`src/rtl/hash_msg_feeder.sv`:
```
// Front end for the byte-serial hash core: latches the message length, buffers bytes in a
// small FIFO, streams them to the core and holds the resulting digest on a valid/ready channel.
module hash_msg_feeder #(
  parameter int FIFO_DEPTH = 4
) (
  input  logic        clk,
  input  logic        rst_n,
  input  logic        s_len_valid,
  input  logic [63:0] s_len,
  output logic        s_len_ready,
  input  logic        s_data_valid,
  input  logic [7:0]  s_data,
  output logic        s_data_ready,
  output logic        core_M_valid,
  output logic [7:0]  core_M,
  output logic [63:0] core_C_in,
  input  logic        core_hash_ready,
  input  logic [31:0] core_digest,
  output logic        digest_valid,
  output logic [31:0] digest,
  input  logic        digest_ready,
  output logic        busy
);

  localparam int AW = (FIFO_DEPTH > 1) ? $clog2(FIFO_DEPTH) : 1;
  localparam logic [AW:0] DEPTH_C = (AW+1)'(FIFO_DEPTH);

  typedef enum logic [2:0] {
    ST_IDLE,
    ST_START,
    ST_STREAM,
    ST_WAIT,
    ST_DONE
  } state_t;

  state_t      state_reg, state_next;
  logic [63:0] len_reg, len_next;
  logic [63:0] remaining_reg, remaining_next;
  logic [31:0] digest_reg, digest_next;
  logic        digest_valid_reg, digest_valid_next;

  logic [7:0]    fifo_mem [FIFO_DEPTH];
  logic [AW-1:0] wr_ptr_reg, rd_ptr_reg;
  logic [AW:0]   count_reg;
  logic          fifo_empty, fifo_full, push, pop;
  logic [7:0]    fifo_head;

  assign fifo_empty   = (count_reg == '0);
  assign fifo_full    = (count_reg == DEPTH_C);
  assign fifo_head    = fifo_mem[rd_ptr_reg];
  assign s_data_ready = !fifo_full;
  assign push         = s_data_valid && !fifo_full;

  assign core_C_in    = len_reg;
  assign digest       = digest_reg;
  assign digest_valid = digest_valid_reg;
  assign busy         = (state_reg != ST_IDLE);

  // Storage is not reset; the pointers alone define what the FIFO holds.
  always_ff @(posedge clk) begin
    if (push) begin
      fifo_mem[wr_ptr_reg] <= s_data;
    end
  end

  always_ff @(posedge clk or negedge rst_n) begin
    if (!rst_n) begin
      wr_ptr_reg <= '0;
      rd_ptr_reg <= '0;
      count_reg  <= '0;
    end else begin
      if (push) wr_ptr_reg <= wr_ptr_reg + AW'(1);
      if (pop)  rd_ptr_reg <= rd_ptr_reg + AW'(1);
      case ({push, pop})
        2'b10:   count_reg <= count_reg + (AW+1)'(1);
        2'b01:   count_reg <= count_reg - (AW+1)'(1);
        default: count_reg <= count_reg;
      endcase
    end
  end

  always_ff @(posedge clk or negedge rst_n) begin
    if (!rst_n) begin
      state_reg        <= ST_IDLE;
      len_reg          <= '0;
      remaining_reg    <= '0;
      digest_reg       <= '0;
      digest_valid_reg <= 1'b0;
    end else begin
      state_reg        <= state_next;
      len_reg          <= len_next;
      remaining_reg    <= remaining_next;
      digest_reg       <= digest_next;
      digest_valid_reg <= digest_valid_next;
    end
  end

  always_comb begin
    state_next        = state_reg;
    len_next          = len_reg;
    remaining_next    = remaining_reg;
    digest_next       = digest_reg;
    digest_valid_next = digest_valid_reg;
    s_len_ready       = 1'b0;
    core_M_valid      = 1'b0;
    core_M            = 8'h00;
    pop               = 1'b0;

    case (state_reg)
      ST_IDLE: begin
        s_len_ready = 1'b1;
        if (s_len_valid) begin
          len_next       = s_len;
          remaining_next = s_len;
          state_next     = ST_START;
        end
      end

      // The core's init cycle needs exactly one valid beat; an empty message sends a dummy 00.
      ST_START: begin
        if (len_reg == '0) begin
          core_M_valid = 1'b1;
          state_next   = ST_WAIT;
        end else if (!fifo_empty) begin
          core_M_valid = 1'b1;
          core_M       = fifo_head;
          pop          = 1'b1;
          if (remaining_reg != '0) remaining_next = remaining_reg - 64'd1;
          state_next   = (remaining_reg > 64'd1) ? ST_STREAM : ST_WAIT;
        end
      end

      ST_STREAM: begin
        if (remaining_reg == '0) begin
          state_next = ST_WAIT;
        end else if (!fifo_empty) begin
          core_M_valid   = 1'b1;
          core_M         = fifo_head;
          pop            = 1'b1;
          remaining_next = remaining_reg - 64'd1;
          if (remaining_reg == 64'd1) state_next = ST_WAIT;
        end
      end

      ST_WAIT: begin
        if (core_hash_ready) begin
          digest_next       = core_digest;
          digest_valid_next = 1'b1;
          state_next        = ST_DONE;
        end
      end

      ST_DONE: begin
        if (digest_ready) begin
          digest_valid_next = 1'b0;
          state_next        = ST_IDLE;
        end
      end

      default: state_next = ST_IDLE;
    endcase
  end

endmodule
```
`config.mk`:
```
export PLATFORM = ihp-sg13g2
export DESIGN_NAME = hash_msg_feeder
export DESIGN_NICKNAME = d
export VERILOG_FILES = /design/src/rtl/hash_msg_feeder.sv
export SDC_FILE = /design/constraint.sdc
export NUM_CORES = 1
export LEC_CHECK = 0
export ABC_AREA = 1
export BUFFER_PORTS_ARGS = -buffer_cell sg13g2_buf_2
export CORE_ASPECT_RATIO = 1.2
export CORE_MARGIN = 25
export CORE_UTILIZATION = 45
export DETAILED_ROUTE_END_ITERATION = 12
export PLACE_DENSITY_LB_ADDON = 0.15
export SETUP_SLACK_MARGIN = 0.02
export SLEW_MARGIN = 40
export SYNTH_ARGS = -nofsm -noshare
export SYNTH_HDL_FRONTEND = slang
export SYNTH_SLANG_ARGS = --single-unit
```
`constraint.sdc`:
```
create_clock -name clk -period 5.12 [get_ports clk]
set_clock_uncertainty 0.2 [all_clocks]
set_input_delay 1.024 -clock clk [delete_from_list [all_inputs] [get_ports clk]]
set_output_delay 1.024 -clock clk [all_outputs]
set_load 0.005 [all_outputs]
```
==> results.py, run 1 <==
metrics = {
    "route": {
        "firstDrtPassIters": 5,
        "drc": 0,
        "drtIter0Drc": 478,
        "ant_nets": 0,
        "routedWlPerCell_um": 27.8,
        "viasPerCell": 5.88,
        "vias": 8872,
        "drt_wl_total_um": 42000,
    },
    "power": {
        "swShare": 0.296,
        "p_int_mw": 5.09,
        "peakVddDrop_v": 0.00570,
        "seqPwrFrac": 0.494,
        "switchingPower_mw": 2.14,
        "p_comb_frac": 0.318,
        "p_clk_frac": 0.189,
        "leakage_nw": 1250,
        "power.density_nw_per_um2": 325,
    },
    "finish": {
        "layout.cells.non_filler": 1510,
        "seq_area_um2": 9940,
        "final_nets": 1619,
        "fill_cells": 2274,
        "syn_to_final_growth_pct": 21.0,
        "drive_above_1_share": 0.179,
        "multiInputGateArea_um2": 7240,
        "antenna_cells": 0,
    },
    "sta": {
        "worst_pin_slew_ns": 0.512,
        "maxSlewViolCount": 0,
        "rsz0062_at_grt": "false",
        "fmax_ghz": 0.305,
        "setup-tns-final_ns": 0,
        "final-hold-violation-count": 0,
        "setup_viol": 0,
        "hold_slack_ns": 0.0878,
        "period_share": 0.641,
        "fin_crit_ns": 3.28,
        "slew_headroom": 0.796,
        "drv_fanout": 0,
    },
    "floorplan": {
        "num_io_pins": 219,
        "row_count": 58,
        "coreArea_um2": 40300,
        "initial_core_util": 0.457,
        "die_area_um2": 63700,
        "tap_cells": 0,
        "die_h_um": 272,
        "die_w_um": 235,
    },
    "min_path": {
        "hp-class": "flip-flop to flip-flop",
        "hp-start": "fifo_mem[3][0]$_DFFE_PP_",
        "whs_path_depth": 2,
        "hold_end": "fifo_mem[3][0]$_DFFE_PP_",
    },
    "synthesis": {
        "synth_area_leaders": "dfrbpq_1 (54%), nand2_1 (10%), o21ai_1 (7.8%)",
        "synth.top_cells.by_count": "nand2_1 (253), dfrbpq_1 (203), o21ai_1 (158)",
        "syn_inst": 1186,
        "synth_largest_area_cell": "dfrbpq_1",
        "ys_types": 33,
        "syn_area_per_cell_um2": 15.5,
        "seq_area_frac_synth": 0.540,
        "synth_top_flop_cell": "dfrbpq_1",
        "yosysWarnings": 1,
        "synth.most_common_cell": "nand2_1",
        "synth_top_area_share": 0.540,
        "syn_area_um2": 18400,
        "ys_seq_elements": 203,
    },
    "setup_path": {
        "regToRegEndpoint": "remaining_reg[43]$_DFFE_PN0P_",
        "regToRegStartpoint": "remaining_reg[0]$_DFFE_PN0P_",
        "arrival_ns": 2.06,
        "worstPathCellList": "nor2_2 -> nand2_2 -> inv_2 -> nand3_1 -> nor2_2 -> nand2_2 -> nor2_2 -> nand2_2 -> nand3_1 -> nand2_2 -> inv_1 -> a221oi_1 -> buf_2",
        "cp_num_buf_inv": 3,
        "ff2ff_setup_slack_ns": 2.51,
        "cp-start-kind": "flip-flop",
        "end_kind": "primary output",
        "path_delay_family": "simple AND/OR/NAND/NOR gates",
        "worstRegToRegCells": 18,
        "crit_fanout": 8,
        "crit_required_ns": 3.90,
        "critPathSlowestCell": "nor2_2",
        "cpMostUsedCell": "nand2_2",
        "crit_type": "flip-flop to primary output",
        "slowest_delay_ns": 0.23,
    },
    "global_routing": {
        "grt_use_total": 0.0859,
        "grt_max_degree": 9,
        "grt_antenna_before_repair": 0,
        "grt_pass1_vias": 9209,
        "grt_pass1_wl_um": 63700,
        "grt_overflow": 0,
    },
    "clock_network": {
        "cts_buffers": 31,
        "clk_latency_ns": 0.31,
        "cts_setup_buffers": 0,
        "cts_tree": "built",
        "cts_hold_buffers": 0,
        "clockRootBuffer": "buf_8",
        "clk_path_buf_depth": 3,
        "cts_resized": 0,
        "path_clk_slew_ns": 0.03,
        "cts_sinks": 203,
        "h-tree-depth": 2,
    },
    "placement": {
        "gp_congestion": 0.601,
        "dp_hpwl_um": 34300,
        "dp_cells": 1476,
        "portBuffers": 218,
    },
    "job": {
        "maxCapViolCount": 0,
    },
    "outcome": {
        "status": "finished, final reports clean",
    },
}
[metal layers]
metal   GRT usage  wire, um  vias to the layer above  part of all wire
Metal1          -         -                     4680                 -
Metal2      0.205     21200                     4074              0.50
Metal3      0.144     19900                      118              0.47
Metal4   0.000756       950                        0             0.023
Metal5          0         0                        -                 0
[layout make-up]
| cell class | count | area share |
|---|---|---|
| inverters | 134 | 0.0331 |
| flip-flops and latches | 203 | 0.446 |
| repair buffers | 316 | 0.121 |
| clock buffers | 34 | 0.0643 |
| tie cells | 32 | 0.0104 |
| multi-input cells | 791 | 0.325 |
[worst max-delay path by stage]
stage | from | to | slack (ns) | cells past startpoint
final | remaining_reg[0]$_DFFE_PN0P_ | core_M[4] | 1.84 | 13
after detailed placement | remaining_reg[0]$_DFFE_PN0P_ | core_M[6] | 2.17 | 13
after floorplan | remaining_reg[0]$_DFFE_PN0P_ | core_M[0] | 2.61 | 12
after CTS | remaining_reg[0]$_DFFE_PN0P_ | core_M[6] | 1.83 | 13
after global routing | remaining_reg[0]$_DFFE_PN0P_ | core_M[2] | 1.59 | 13
after global placement | core_C_in[34]$_DFFE_PN0P_ | core_M[5] | 2.18 | 9
[cell families (layout without fill, tap and decap cells)]
logic type / Yosys count / in the layout / share of synthesized area
AO/OA/AOI/OAI: 254 / 254 / 0.130
other: 1 / 32 / 0.000394
buffers and inverters: 191 / 484 / 0.0665
flip-flops: 203 / 203 / 0.540
multiplexers: 51 / 51 / 0.0502
XOR/XNOR: 5 / 5 / 0.00394
AND/OR/NAND/NOR: 481 / 481 / 0.209
[worst register-to-register path, stage delays in order, from the launching register on]
cell and delay, ns:
dfrbpq_1 0.21, nor2_2 0.10, nand2_2 0.08, inv_2 0.05, nand3_1 0.15, nor2_2 0.23
nand2_2 0.12, nor2_2 0.15, nand2_2 0.11, nand2_1 0.06, nand2_1 0.05, nand2_1 0.13
inv_4 0.06, buf_1 0.17, buf_1 0.17, buf_1 0.15, buf_1 0.17, nand3_1 0.07
o21ai_1 0.06
[cell usage in the layout, fill, tap and decap left out, drive strengths merged]
master	count
nor3	17
a22oi	14
inv	134
o21ai	158
dfrbpq	203
nor2	100
nand2b	11
xnor2	4
nand3	48
a21oi	70
xor2	1
tiehi	32
a221oi	8
buf	350
and2	5
nor4	21
mux2	51
nand2	259
nand3b	5
nor2b	4
or2	1
a21o	4
nand4	10
[power groups by stage]
stage	Combinational, mW	Sequential [mW]	Clock, mW
2_1_floorplan	1.50	3.50	0
3_3_place_gp	2.28	3.57	0
3_5_place_dp	2.30	3.59	0
4_1_cts	2.31	3.58	1.37
5_1_grt	2.60	3.64	1.43
6_report	2.30	3.57	1.36
[metrics by stage]
step	total power, mW	util	instance area (um^2)	setup slack (ns)
floorplan	5.00	-	18600	2.61
global placement	5.85	0.517	20800	2.18
detailed placement	5.89	0.517	20800	2.17
CTS	7.26	0.553	22300	1.83
global route	7.68	0.553	22300	1.59
finish	7.23	0.553	22300	1.84
Note: power is estimated with default switching activity, not from simulation.
==> inputs of run 2 (changes only) <==
==> constraint.sdc (replaced) <==
create_clock -name clk -period 3.05 [get_ports clk]
set_clock_uncertainty 0.2 [all_clocks]
set_input_delay 0.61 -clock clk [delete_from_list [all_inputs] [get_ports clk]]
set_output_delay 0.61 -clock clk [all_outputs]
set_load 0.005 [all_outputs]
==> results.py, run 2 (same netlist as run 1, synthesis figures left out) <==
metrics = {
    "finish": {
        "final_common_cell": "nand2_1",
        "final_nets": 1629,
        "final_cell_mix": "nand2_1 (253), buf_2 (218), dfrbpq_1 (203)",
        "antenna_cells": 0,
        "drive_above_1_share": 0.180,
        "syn_to_final_growth_pct": 21.5,
    },
    "route": {
        "ant_nets": 0,
        "drt_wl_total_um": 42400,
        "firstDrtPassIters": 5,
        "routedWlPerCell_um": 27.9,
        "top_layer_used": "Metal5",
        "viasPerCell": 5.88,
        "wl_metal3_um": 20300,
        "vias": 8936,
        "wl_metal2_um": 21200,
        "drc": 0,
        "wl_metal4_um": 993,
        "drtIter0Drc": 448,
    },
    "clock_network": {
        "cts_hold_buffers": 0,
        "cts_setup_buffers": 0,
        "cts_sinks": 203,
        "cts_buffers": 31,
        "clockRootBuffer": "buf_8",
        "clk_latency_ns": 0.30,
        "path_clk_slew_ns": 0.03,
        "clk_path_buf_depth": 3,
        "cts_tree": "built",
        "h-tree-depth": 2,
    },
    "placement": {
        "portBuffers": 218,
        "gp_congestion": 0.608,
        "dp_hpwl_um": 34900,
    },
    "sta": {
        "period_share": 0.916,
        "setup_viol": 0,
        "drv_fanout": 0,
        "maxSlewViolCount": 0,
        "slew_headroom": 0.840,
        "rsz0062_at_grt": "false",
        "fin_crit_ns": 2.79,
        "hold_slack_ns": 0.0874,
        "final-hold-violation-count": 0,
        "worst_pin_slew_ns": 0.400,
        "setup-tns-final_ns": 0,
        "fmax_ghz": 0.358,
    },
    "global_routing": {
        "grt_antenna_before_repair": 0,
        "grt_max_degree": 9,
        "grt_use_total": 0.0861,
        "grt_overflow": 0,
        "grt_pass1_wl_um": 63700,
        "grt_pass1_vias": 9259,
    },
    "floorplan": {
        "tap_cells": 0,
        "initial_core_util": 0.457,
        "die_area_um2": 63700,
        "row_count": 58,
        "die_w_um": 235,
        "die_h_um": 272,
        "num_io_pins": 219,
        "coreArea_um2": 40300,
    },
    "outcome": {
        "status": "finished, final reports clean",
    },
    "setup_path": {
        "crit_type": "flip-flop to primary output",
        "end_kind": "primary output",
        "crit_fanout": 8,
        "arrival_ns": 1.98,
        "crit_required_ns": 2.24,
        "cp-start-kind": "flip-flop",
        "ff2ff_setup_slack_ns": 0.67,
    },
    "power": {
        "peakVddDrop_v": 0.00919,
        "leakage_nw": 1250,
        "power.density_nw_per_um2": 543,
    },
    "min_path": {
        "hp-class": "flip-flop to flip-flop",
    },
    "job": {
        "maxCapViolCount": 0,
    },
}
run 2: repair_timing:
action                                 CTS  global route
endpoints found under the hold margin    0             0
setup endpoints to repair                0             8
resized for setup                        0             2
run 2: cell type report:
class | instances | area (um^2)
inverters | 134 | 738
repair buffers | 326 | 2760
fillers | 2233 | 17900
tie cells | 32 | 232
multi-input cells | 791 | 7260
clock buffers | 34 | 1430
flip-flops and latches | 203 | 9940
run 2: report_power, final:
part,internal (mW),switching (mW)
combinational,1.62,2.25
sequential,5.45,0.552
clock,1.49,0.775
run 2: final timing paths:
check                                              start                            end  cells past startpoint
setup / recovery            remaining_reg[0]$_DFFE_PN0P_                      core_M[1]                     13
hold / removal             remaining_reg[58]$_DFFE_PN0P_  remaining_reg[58]$_DFFE_PN0P_                      2
setup reg to reg            remaining_reg[0]$_DFFE_PN0P_  remaining_reg[63]$_DFFE_PN0P_                     13
hold reg to reg            remaining_reg[58]$_DFFE_PN0P_  remaining_reg[58]$_DFFE_PN0P_                      2
max in group asynchronous                          rst_n         digest[13]$_DFFE_PN0P_                      4
min in group asynchronous                          rst_n      core_C_in[59]$_DFFE_PN0P_                      2
run 2: metrics by stage:
stage,cell area (um^2),power (mW),setup WS [ns],util,std cells
after floorplan,18600,8.40,0.953,-,1217
after global placement,20900,9.84,0.403,0.519,1486
after detailed placement,20900,9.91,0.411,0.519,1486
after CTS,22300,12.2,0.134,0.555,1520
after global routing,22400,12.9,0.0355,0.555,1520
final,22400,12.1,0.256,0.555,1520
run 2: worst max-delay path, stage by stage, from the launching register on:
cell      delay (ns)
dfrbpq_1        0.21
nor2_2          0.10
nand2_2         0.08
inv_2           0.05
nand3_1         0.16
nor2_2          0.14
nand2_2         0.10
nor2_2          0.16
nand2_2         0.10
nand3_1         0.08
nand2_2         0.12
inv_1           0.18
a221oi_1        0.08
buf_2           0.10
run 2: routing by layer:
layer   up-vias  track usage
Metal4        2     0.000825
Metal1     4720            -
Metal5        -            0
Metal2     4066        0.203
Metal3      148        0.147
